===== config.mk =====
export PLATFORM = ihp-sg13g2
export DESIGN_NAME = jt900h_dump
export DESIGN_NICKNAME = d
export VERILOG_FILES = /design/src/rtl/jt900h_dump.sv
export SDC_FILE = /design/constraint.sdc
export NUM_CORES = 1
export LEC_CHECK = 0
export ABC_AREA = 1
export BUFFER_PORTS_ARGS = -buffer_cell sg13g2_buf_2
export CORE_UTILIZATION = 60
export DETAILED_ROUTE_END_ITERATION = 16
export MAX_ROUTING_LAYER = Metal4
export PLACE_DENSITY = 0.95
export SYNTH_ARGS = -nofsm -noshare
export SYNTH_HDL_FRONTEND = slang
export SYNTH_SLANG_ARGS = --single-unit

===== constraint.sdc =====
create_clock -name clk -period 3.83 [get_ports clk]
set_input_delay 0.383 -clock clk [delete_from_list [all_inputs] [get_ports clk]]
set_output_delay 0.383 -clock clk [all_outputs]
set_load 0.05 [all_outputs]

===== src/rtl/jt900h_dump.sv =====
// jt900h_dump: streams a framed, checksummed snapshot of the CPU register file
module jt900h_dump #(
  parameter logic [7:0] HEADER    = 8'hA5,
  parameter logic [7:0] LAST_ADDR = 8'd81
) (
  input  logic       clk,
  input  logic       rst,
  input  logic       start,
  output logic       freeze,
  output logic       busy,
  output logic       done,
  output logic [7:0] dmp_addr,
  input  logic [7:0] dmp_dout,
  output logic [7:0] out_data,
  output logic       out_valid,
  input  logic       out_ready
);
  typedef enum logic [2:0] {IDLE, HDR, RD, SEND, CKS, FIN} state_t;
  state_t state, next;
  logic [7:0] sum, data;
  logic xfer;
  assign xfer = out_valid & out_ready;
  // next state and stream/handshake outputs, all decoded from the state
  always_comb begin
    next = state;
    out_valid = 1'b0;
    out_data = data;
    busy = state != IDLE;
    freeze = state != IDLE;
    done = state == FIN;
    case (state)
      IDLE: next = start ? HDR : IDLE;
      HDR: begin
        out_valid = 1'b1;
        out_data = HEADER;
        next = xfer ? RD : HDR;
      end
      RD: next = SEND;
      SEND: begin
        out_valid = 1'b1;
        next = xfer ? (dmp_addr == LAST_ADDR ? CKS : RD) : SEND;
      end
      CKS: begin
        out_valid = 1'b1;
        out_data = -sum;
        next = xfer ? FIN : CKS;
      end
      default: next = IDLE;
    endcase
  end
  // state, dump address, running checksum and captured dump byte
  always_ff @(posedge clk) begin
    if (!rst) begin
      state <= IDLE;
      dmp_addr <= 8'd0;
      sum <= 8'd0;
      data <= 8'd0;
    end else begin
      state <= next;
      if (state == IDLE && start) begin
        dmp_addr <= 8'd0;
        sum <= 8'd0;
      end
      if (xfer) sum <= sum + out_data;
      if (state == RD) data <= dmp_dout;
      if (state == SEND && xfer && dmp_addr != LAST_ADDR) dmp_addr <= dmp_addr + 8'd1;
    end
  end
endmodule


==> impl_summary.md, run 1 <==
Die
The area of the core is 4834 um^2. The die width is 106.6 um. During I/O placement, the number of pins put on the boundary was 32.

The chip height is 106.6 um. In this run the core area contains 18 standard-cell rows. The effective utilization at floorplan is 0.6366. The floorplan step defined a die boundary enclosing between 10000 and 15000 um^2. The tapcell count is 0.

Timing
The number of max-slew violations in the final report was 0. Setup repair after global routing left no endpoint under its margin. Setup total negative slack on the finished layout was measured at 0 ns. The peak clock frequency supported by timing is 504.1 MHz. The worst hold margin is 0.3010 ns. The worst path in the final design needs a cycle of 1.984 ns, including I/O delays and setup. The max-fanout violation count is 0. The post-layout worst setup margin is 1.846 ns. Clock skew on the completed layout was measured at 0.005649 ns. The total of endpoints with negative setup slack in the final report is 0.

Headroom to the max-slew limit came out at 0.8629. In the finished design, the share of the clock period the worst path needs comes to 0.5180. For the pin with the worst max-slew slack, the measured transition is about 0.34 ns. The number of hold violations in the final report is 0.

Drt
The first detailed-routing pass ran for 4 iterations. Dividing the detail-routed wire length by the instance count gives 19.78 um. Wires add up to 5.934 mm. The detailed-route DRC error count is 0. The number of antenna-violating nets in the routed design is 0.

The DRC violation total after the first TritonRoute iteration is approximately 150. The average vias per placed instance is 5.617. The detailed router placed 1685 vias in this run.

Cells and area
The library cell used most frequently in the layout, excluding fill and tap cells, is nand2_1. The synthesis-to-layout area growth is 18.28%. The top cell types in the final layout, fill and taps aside, are nand2_1, inv_1, buf_2, dfrbpq_1, tiehi. The final antenna diode count is 0. Measured on the finished design, the core utilization comes to 0.7530. With fillers left out, the area of the finished cells amounts to about 3600 um^2. For this run, the number of standard cells in the final layout without fillers is 300.

In the final layout, the share of cells above drive strength 1 is 0.1633. The net count of the finished layout is 313.

Synth
The number of standard cells after synthesis is 235. The post-synthesis sequential element count is 27. The average instance area after synthesis is between 10 and 15 um^2. For this run, the number of Yosys warnings is 1. The area fraction in compound gates after synthesis is 0.1916. The share of synthesized area spent on multiplexers is 0. The count of different cell masters after synthesis is 23. The largest family of logic cells by synthesized area is simple AND/OR/NAND/NOR gates. In this run the cell area of the synthesized design comes to 3077 um^2. The simple logic cell fraction of the synthesized area is 0.2565. The sequential cell area fraction in the yosys report is 0.4299. The xor and xnor fraction of the mapped netlist area is 0.03774.

Job
The max-cap violation count is 0.

Placed design
Summed over all nets, the half-perimeter wirelength after detailed placement is 4.632 mm. The number of cells after detailed placement is roughly 290. The weighted congestion at the end of routability-driven global placement is 0.6345. OpenSTA, run right after detailed placement, puts the worst setup slack at 2.090 ns. The instance area at placement is 3562 um^2. The quantity of I/O buffers inserted on ports is 31.

Clock tree
The total setup buffers inserted after CTS is 0. In this run the clock root is driven by a buf_4. The number of sinks on the clock net is 27. The number of gates resized after CTS was 0. No sink is reached through more buffers than the 2 on the longest clock path. The clock latency on the worst-skew pair is 0.20 ns. The count of hold-fix buffers inserted at cts is 0. The deepest level of the CTS H-tree is 2. Clock tree synthesis inserted a total of 5 buffers. The CTS tree is built. Clock-pin slew was measured on the worst setup and hold paths at roughly 0.05 ns.

Global route
The initial antenna violation count is 0. The wire length of the first global-routing pass is 9.662 mm. The maximum number of pins on one net before global-route repair is 9.

The global routing usage summed across all routing layers is 0.1082. The via count of the first global-routing pass was 1587. For this run the aggregate overflow at the end of global routing stands at 0.

Setup path
For the worst setup path, the data required time is 3.45 ns. STA classifies the critical path endpoint as an output port. For the worst setup path, the data arrival time is between 1.5 and 2 ns. In this run the worst setup path begins at sum[0]. The worst setup path is launched from a flip-flop. The kind of critical path is reg2out. For the worst flop-to-flop path, the logic depth is 17. The worst flop-to-flop path startpoint is state[0].

Along the worst path, the maximum fanout reaches 5. The setup slack on the worst flop-to-flop path is 2.01 ns.

Min path
The worst hold path cell count is 2. In this run the worst hold path is classified as reg2reg. The startpoint identified for the worst hold timing path is data[0].

Outcome
The flow ran to the end, and the final reports show no timing, DRC or antenna violations.

Power
The total power draw is 618.3 uW. The analysis attributes to cell leakage a power of 92.84 nW. The areal power density over the cells is 169.9 nW/um^2.

IR analysis of the VDD net gives a maximum drop of around 2.7 mV.
==> routing by layer <==
layer / up-vias / wire length [um] / GRT usage
Metal1: 896 / - / -
Metal2: 711 / 3207 / 0.2110
Metal3: 78 / 2355 / 0.1123
Metal4: 0 / 371 / 0
Metal5: - / 0 / -
==> cell families after synthesis <==
kind of cell,Yosys count
flip-flops,27
other,1
XOR/XNOR,8
buffers and inverters,43
AND/OR/NAND/NOR,95
AO/OA/AOI/OAI,61
==> where the power goes <==
group | total [mW] | switching (mW) | internal (mW)
sequential | 0.399 | 0.00473 | 0.395
clock | 0.110 | 0.0606 | 0.0491
combinational | 0.109 | 0.0777 | 0.0315
total | 0.618 | 0.143 | 0.475
==> worst max-delay path, stage by stage, from the launching register on <==
cell and delay (ns):
dfrbpq_1 0.22, nor2_1 0.14, nand3_1 0.17, nor2_1 0.16, inv_1 0.08, nor2_1 0.06
inv_1 0.05, nor2_1 0.10, o21ai_1 0.08, a21o_1 0.11, nand2_1 0.05, inv_1 0.04
buf_2 0.13
==> cells in the mapped netlist <==
master	instances	share of area
nand2_1	39	0.092
inv_1	37	0.065
dfrbpq_1	27	0.43
a21oi_1	25	0.074
o21ai_1	25	0.074
nor2_1	18	0.042
nand3_1	12	0.035
nand2_2	8	0.028
a22oi_1	6	0.021
nand2b_1	5	0.015
xnor2_1	5	0.024
buf_1	4	0.0094
nor2b_1	4	0.012
a221oi_1	3	0.014
nor4_1	3	0.011
xor2_1	3	0.014
inv_4	2	0.0071
nand3b_1	2	0.0083
nor2_2	2	0.0071
nor3_1	2	0.0059
a21o_1	1	0.0041
a21oi_2	1	0.0047
tiehi	1	0.0024
==> cell type report <==
| class | count | area, um^2 |
|---|---|---|
| multi-input cells | 164 | 1495 |
| clock buffers | 5 | 72.58 |
| fillers | 226 | 1194 |
| tie cells | 27 | 196.0 |
| inverters | 39 | 223.2 |
| repair buffers | 37 | 324.8 |
| flip-flops and latches | 27 | 1323 |
| clock inverters | 1 | 5.443 |
==> state kept, by name, indices dropped and copies added (netlist names) <==
register and cells:
data 8, dmp_addr 8, sum 8, state 3
==> worst paths after layout <==
path / to
worst max-delay path: out_data[7]
worst min-delay path: data[0]
worst max register to register: sum[7]
worst min register to register: data[0]
(Power assumes the default switching activity.)
==> run 2, diff against run 1 <==
--- a/config.mk
+++ b/config.mk
@@ -7,10 +7,10 @@
 export LEC_CHECK = 0
 export ABC_AREA = 1
 export BUFFER_PORTS_ARGS = -buffer_cell sg13g2_buf_2
-export CORE_UTILIZATION = 60
+export CORE_UTILIZATION = 51
 export DETAILED_ROUTE_END_ITERATION = 16
 export MAX_ROUTING_LAYER = Metal4
-export PLACE_DENSITY = 0.95
+export PLACE_DENSITY = 0.88
 export SYNTH_ARGS = -nofsm -noshare
 export SYNTH_HDL_FRONTEND = slang
 export SYNTH_SLANG_ARGS = --single-unit
==> constraint.sdc (replaced) <==
create_clock -name clk -period 1.6 [get_ports clk]
set_input_delay 0.16 -clock clk [delete_from_list [all_inputs] [get_ports clk]]
set_output_delay 0.16 -clock clk [all_outputs]
set_load 0.05 [all_outputs]
==> impl_summary.md, run 2 (synthesized netlist as in run 1, its figures left out) <==
Setup path
The worst reg2reg path depth is 17 (unchanged). The top fanout value on the critical path is 6 (+1). The kind of capture point of the worst setup path is a flip-flop. The kind of critical path is reg2reg. On the critical path, the stage with the largest delay is an instance of dfrbpq_2. The signal on the critical path passes through nor2_2 -> nand2_2 -> inv_4 -> nor2_2 -> a22oi_1 -> nand2b_2 -> nand3_1 -> nand2_2 -> nand2_2 -> nand2_2 -> nand2_2 -> nand2_2 -> nand2_2 -> nand2_1 -> nand2_1 -> nand3_1 -> a21oi_1. The dominant cell type by count on the critical path is nand2_2. The element type at the critical path start is a flip-flop. The endpoint required time on the critical path is 1.68 ns (-1.77 ns). The data arrival time at the worst-slack endpoint is 1.64 ns (+0.04 ns).

The maximum cell stage delay along the critical path is 0.21 ns (about the same).

Drt
The Metal3 wirelength from detailed routing came to 2.356 mm (about the same). The total vias in the final route is 1750 (+3.9%). The average vias per placed instance is 5.271 (-6.2%).

The count of TritonRoute iterations in the first routing pass is 4 (unchanged). The number of antenna-violating nets in the routed design is 0 (unchanged). The routed wire length on Metal4 is 349 um (-5.9%). The routed wire length per instance is 18.60 um (-6.0%). The DRC violation total after the first TritonRoute iteration is 131 (-12%).

The detailed-route DRC error count was 0 (unchanged). The total wirelength of the detailed-routed design is 6.176 mm (+4.1%). The length of routed wiring on Metal2 came to 3.469 mm (+8.2%).

Cells and area
The fraction of final layout cells sized beyond drive strength 1 is 0.1928 (+0.02944). The final antenna diode count is 0 (unchanged). The filler-free cell count of the finished design is 332 (+11%). The final-stage net count came to 343 (+9.6%).

In the layout the commonest cells are nand2_1, buf_1, inv_1, buf_2, tiehi. In the final layout, the registers with the most flip-flops are data (8), dmp_addr (8), sum (8). The area growth from synthesis to layout is 27.59%.

Global route
The Metal2 demand-to-capacity share in global routing came to 0.1803 (-0.03074). The maximum number of pins on one net before global-route repair was 9 (unchanged). The highest-utilization routing layer at the global route stage is Metal2.

The global routing usage summed across all routing layers is 0.09356 (-0.01465). The initial antenna violation count is 0 (unchanged). The wire length of the first global-routing pass is 9.482 mm (-1.9%). The global routing Metal4 resource utilization came to 0.003056 (+0.003056). The via count of the first global-routing pass was 1673 (+5.4%).

The Metal3 global-route usage is 0.09640 (-0.01588). The total congestion overflow is 0 (unchanged).

Timing
The max-fanout violation count is 0 (unchanged). Setup repair after global routing could not meet its margin everywhere. Of the available clock period, the critical path in the final layout requires 0.9756. The number of hold violations in the final report was 0 (unchanged). The total of endpoints with negative setup slack in the final report was 0 (unchanged). The clock period minus final worst setup slack is approximately 1.6 ns. The actual slew at the worst max-slew pin is 0.3700 ns (+0.02609 ns). The worst hold margin is 0.1274 ns (-0.1736 ns). The peak clock frequency supported by timing is roughly 640 MHz. The headroom to the max-slew limit is 0.8525 (-0.01041).

The number of max-slew violations in the final report was 0 (unchanged). The clock tree skew after final layout was 0.002052 ns (-0.003597 ns).

Placed design
The quantity of I/O buffers inserted on ports is 31 (unchanged). The weighted congestion at the end of routability-driven global placement is 0.6071 (-4.3%). The number of cells after detailed placement was 305 (+3.7%).

The post-DP HPWL is 4.658 mm (+0.55%).

Power
The total power draw was 1.539 mW (+150%). The reported leakage power is 137.1 nW (+48%). The worst-case vdd ir drop is 6.621 mV (+140%).

The areal power density over the cells is 392.0 nW/um^2 (+130%).

Clock tree
The deepest level of the CTS H-tree is 2 (unchanged). TritonCTS built the clock tree. Clock tree synthesis selected as its root buffer the cell buf_4. The number of buffers inserted during clock tree synthesis is 5 (unchanged). The clock latency on the worst-skew pair came to 0.20 ns (about the same). The number of sinks on the clock net was 27 (unchanged). The clock input transition at the sequential cells of the worst setup and hold paths is 0.05 ns (about the same).

The number of buffers on the longest clock path is 2 (unchanged).

Die
The die width was 112.7 um (+5.7%). The chip height is 112.7 um (+5.7%). The effective utilization at floorplan came to 0.5267 (-0.1099). The die area is 12700 um^2 (+12%). The number of I/O pins is 32 (unchanged). The tapcell count is 0 (unchanged).

The area of the core is 5842 um^2 (+21%). The number of rows created at floorplan is 20 (+2).

Min path
The worst hold path cell count is 3 (+1). The class of the most critical hold timing path is in2reg.

Job
The max-cap violation count is 0 (unchanged).

Outcome
The flow ran to the end, and the final reports show no timing, DRC or antenna violations.
run 2: cell count changes in the layout (fill, tap and decap cells not counted), sizes merged:
cell	change
buf	+32
run 2: layout make-up:
| type | instances | area, um^2 |
|---|---|---|
| Clock inverter | 1 | 5.443 |
| Timing Repair Buffer | 67 | 555.2 |
| Fill cell | 305 | 1916 |
| Clock buffer | 7 | 87.09 |
| Tie cell | 27 | 196.0 |
| Multi-Input combinational cell | 164 | 1524 |
| Sequential cell | 27 | 1332 |
| Inverter | 39 | 226.8 |
run 2: path summary, 6_finish.rpt:
kind,from,end,slack [ns]
setup / recovery,state[1],sum[7],0.04
hold reg to reg,data[3],data[3],0.30
setup reg to reg,state[1],sum[7],0.04
hold / removal,rst,dmp_addr[4],0.13
run 2: worst max-delay path: cells and delay by family, from the launching register on:
family                 cells  cell delay (ns)
buffers and inverters      1             0.06
DFF                        1             0.21
AOI/OAI and AO/OA          2             0.20
and+or+nand+nor           14             0.98
run 2: layer usage:
layer | vias to the layer above | part of all wire
Metal3 | 51 | 0.38
Metal4 | 0 | 0.057
Metal1 | 951 | -
Metal2 | 748 | 0.56
Metal5 | - | 0
run 2: stage by stage:
step	worst slack, ns	utilization	TNS, ns	area (um^2)
floorplan	-0.2985	-	-0.7721	3268
global placement	0.06542	0.6236	0	3643
detailed placement	-0.03515	0.6236	-0.04970	3643
CTS	0.007458	0.6425	0	3754
global route	-0.1144	0.6721	-0.2160	3926
finish	0.03912	0.6721	0	3926
run 2: timing repair:
item	4_1_cts	5_1_grt
setup buffers	2	17
gates resized for setup	1	15
pin swaps	1	13
setup endpoints to repair	2	5
gates cloned	0	0
endpoints found under the hold margin	0	0
hold buffers	0	0
run 2: report_power, final:
| part | switching, mW | total (mW) | internal (mW) |
|---|---|---|---|
| sequential | 0.0111 | 0.957 | 0.946 |
| combinational | 0.197 | 0.295 | 0.0984 |
| clock | 0.155 | 0.287 | 0.132 |
| total | 0.363 | 1.54 | 1.18 |
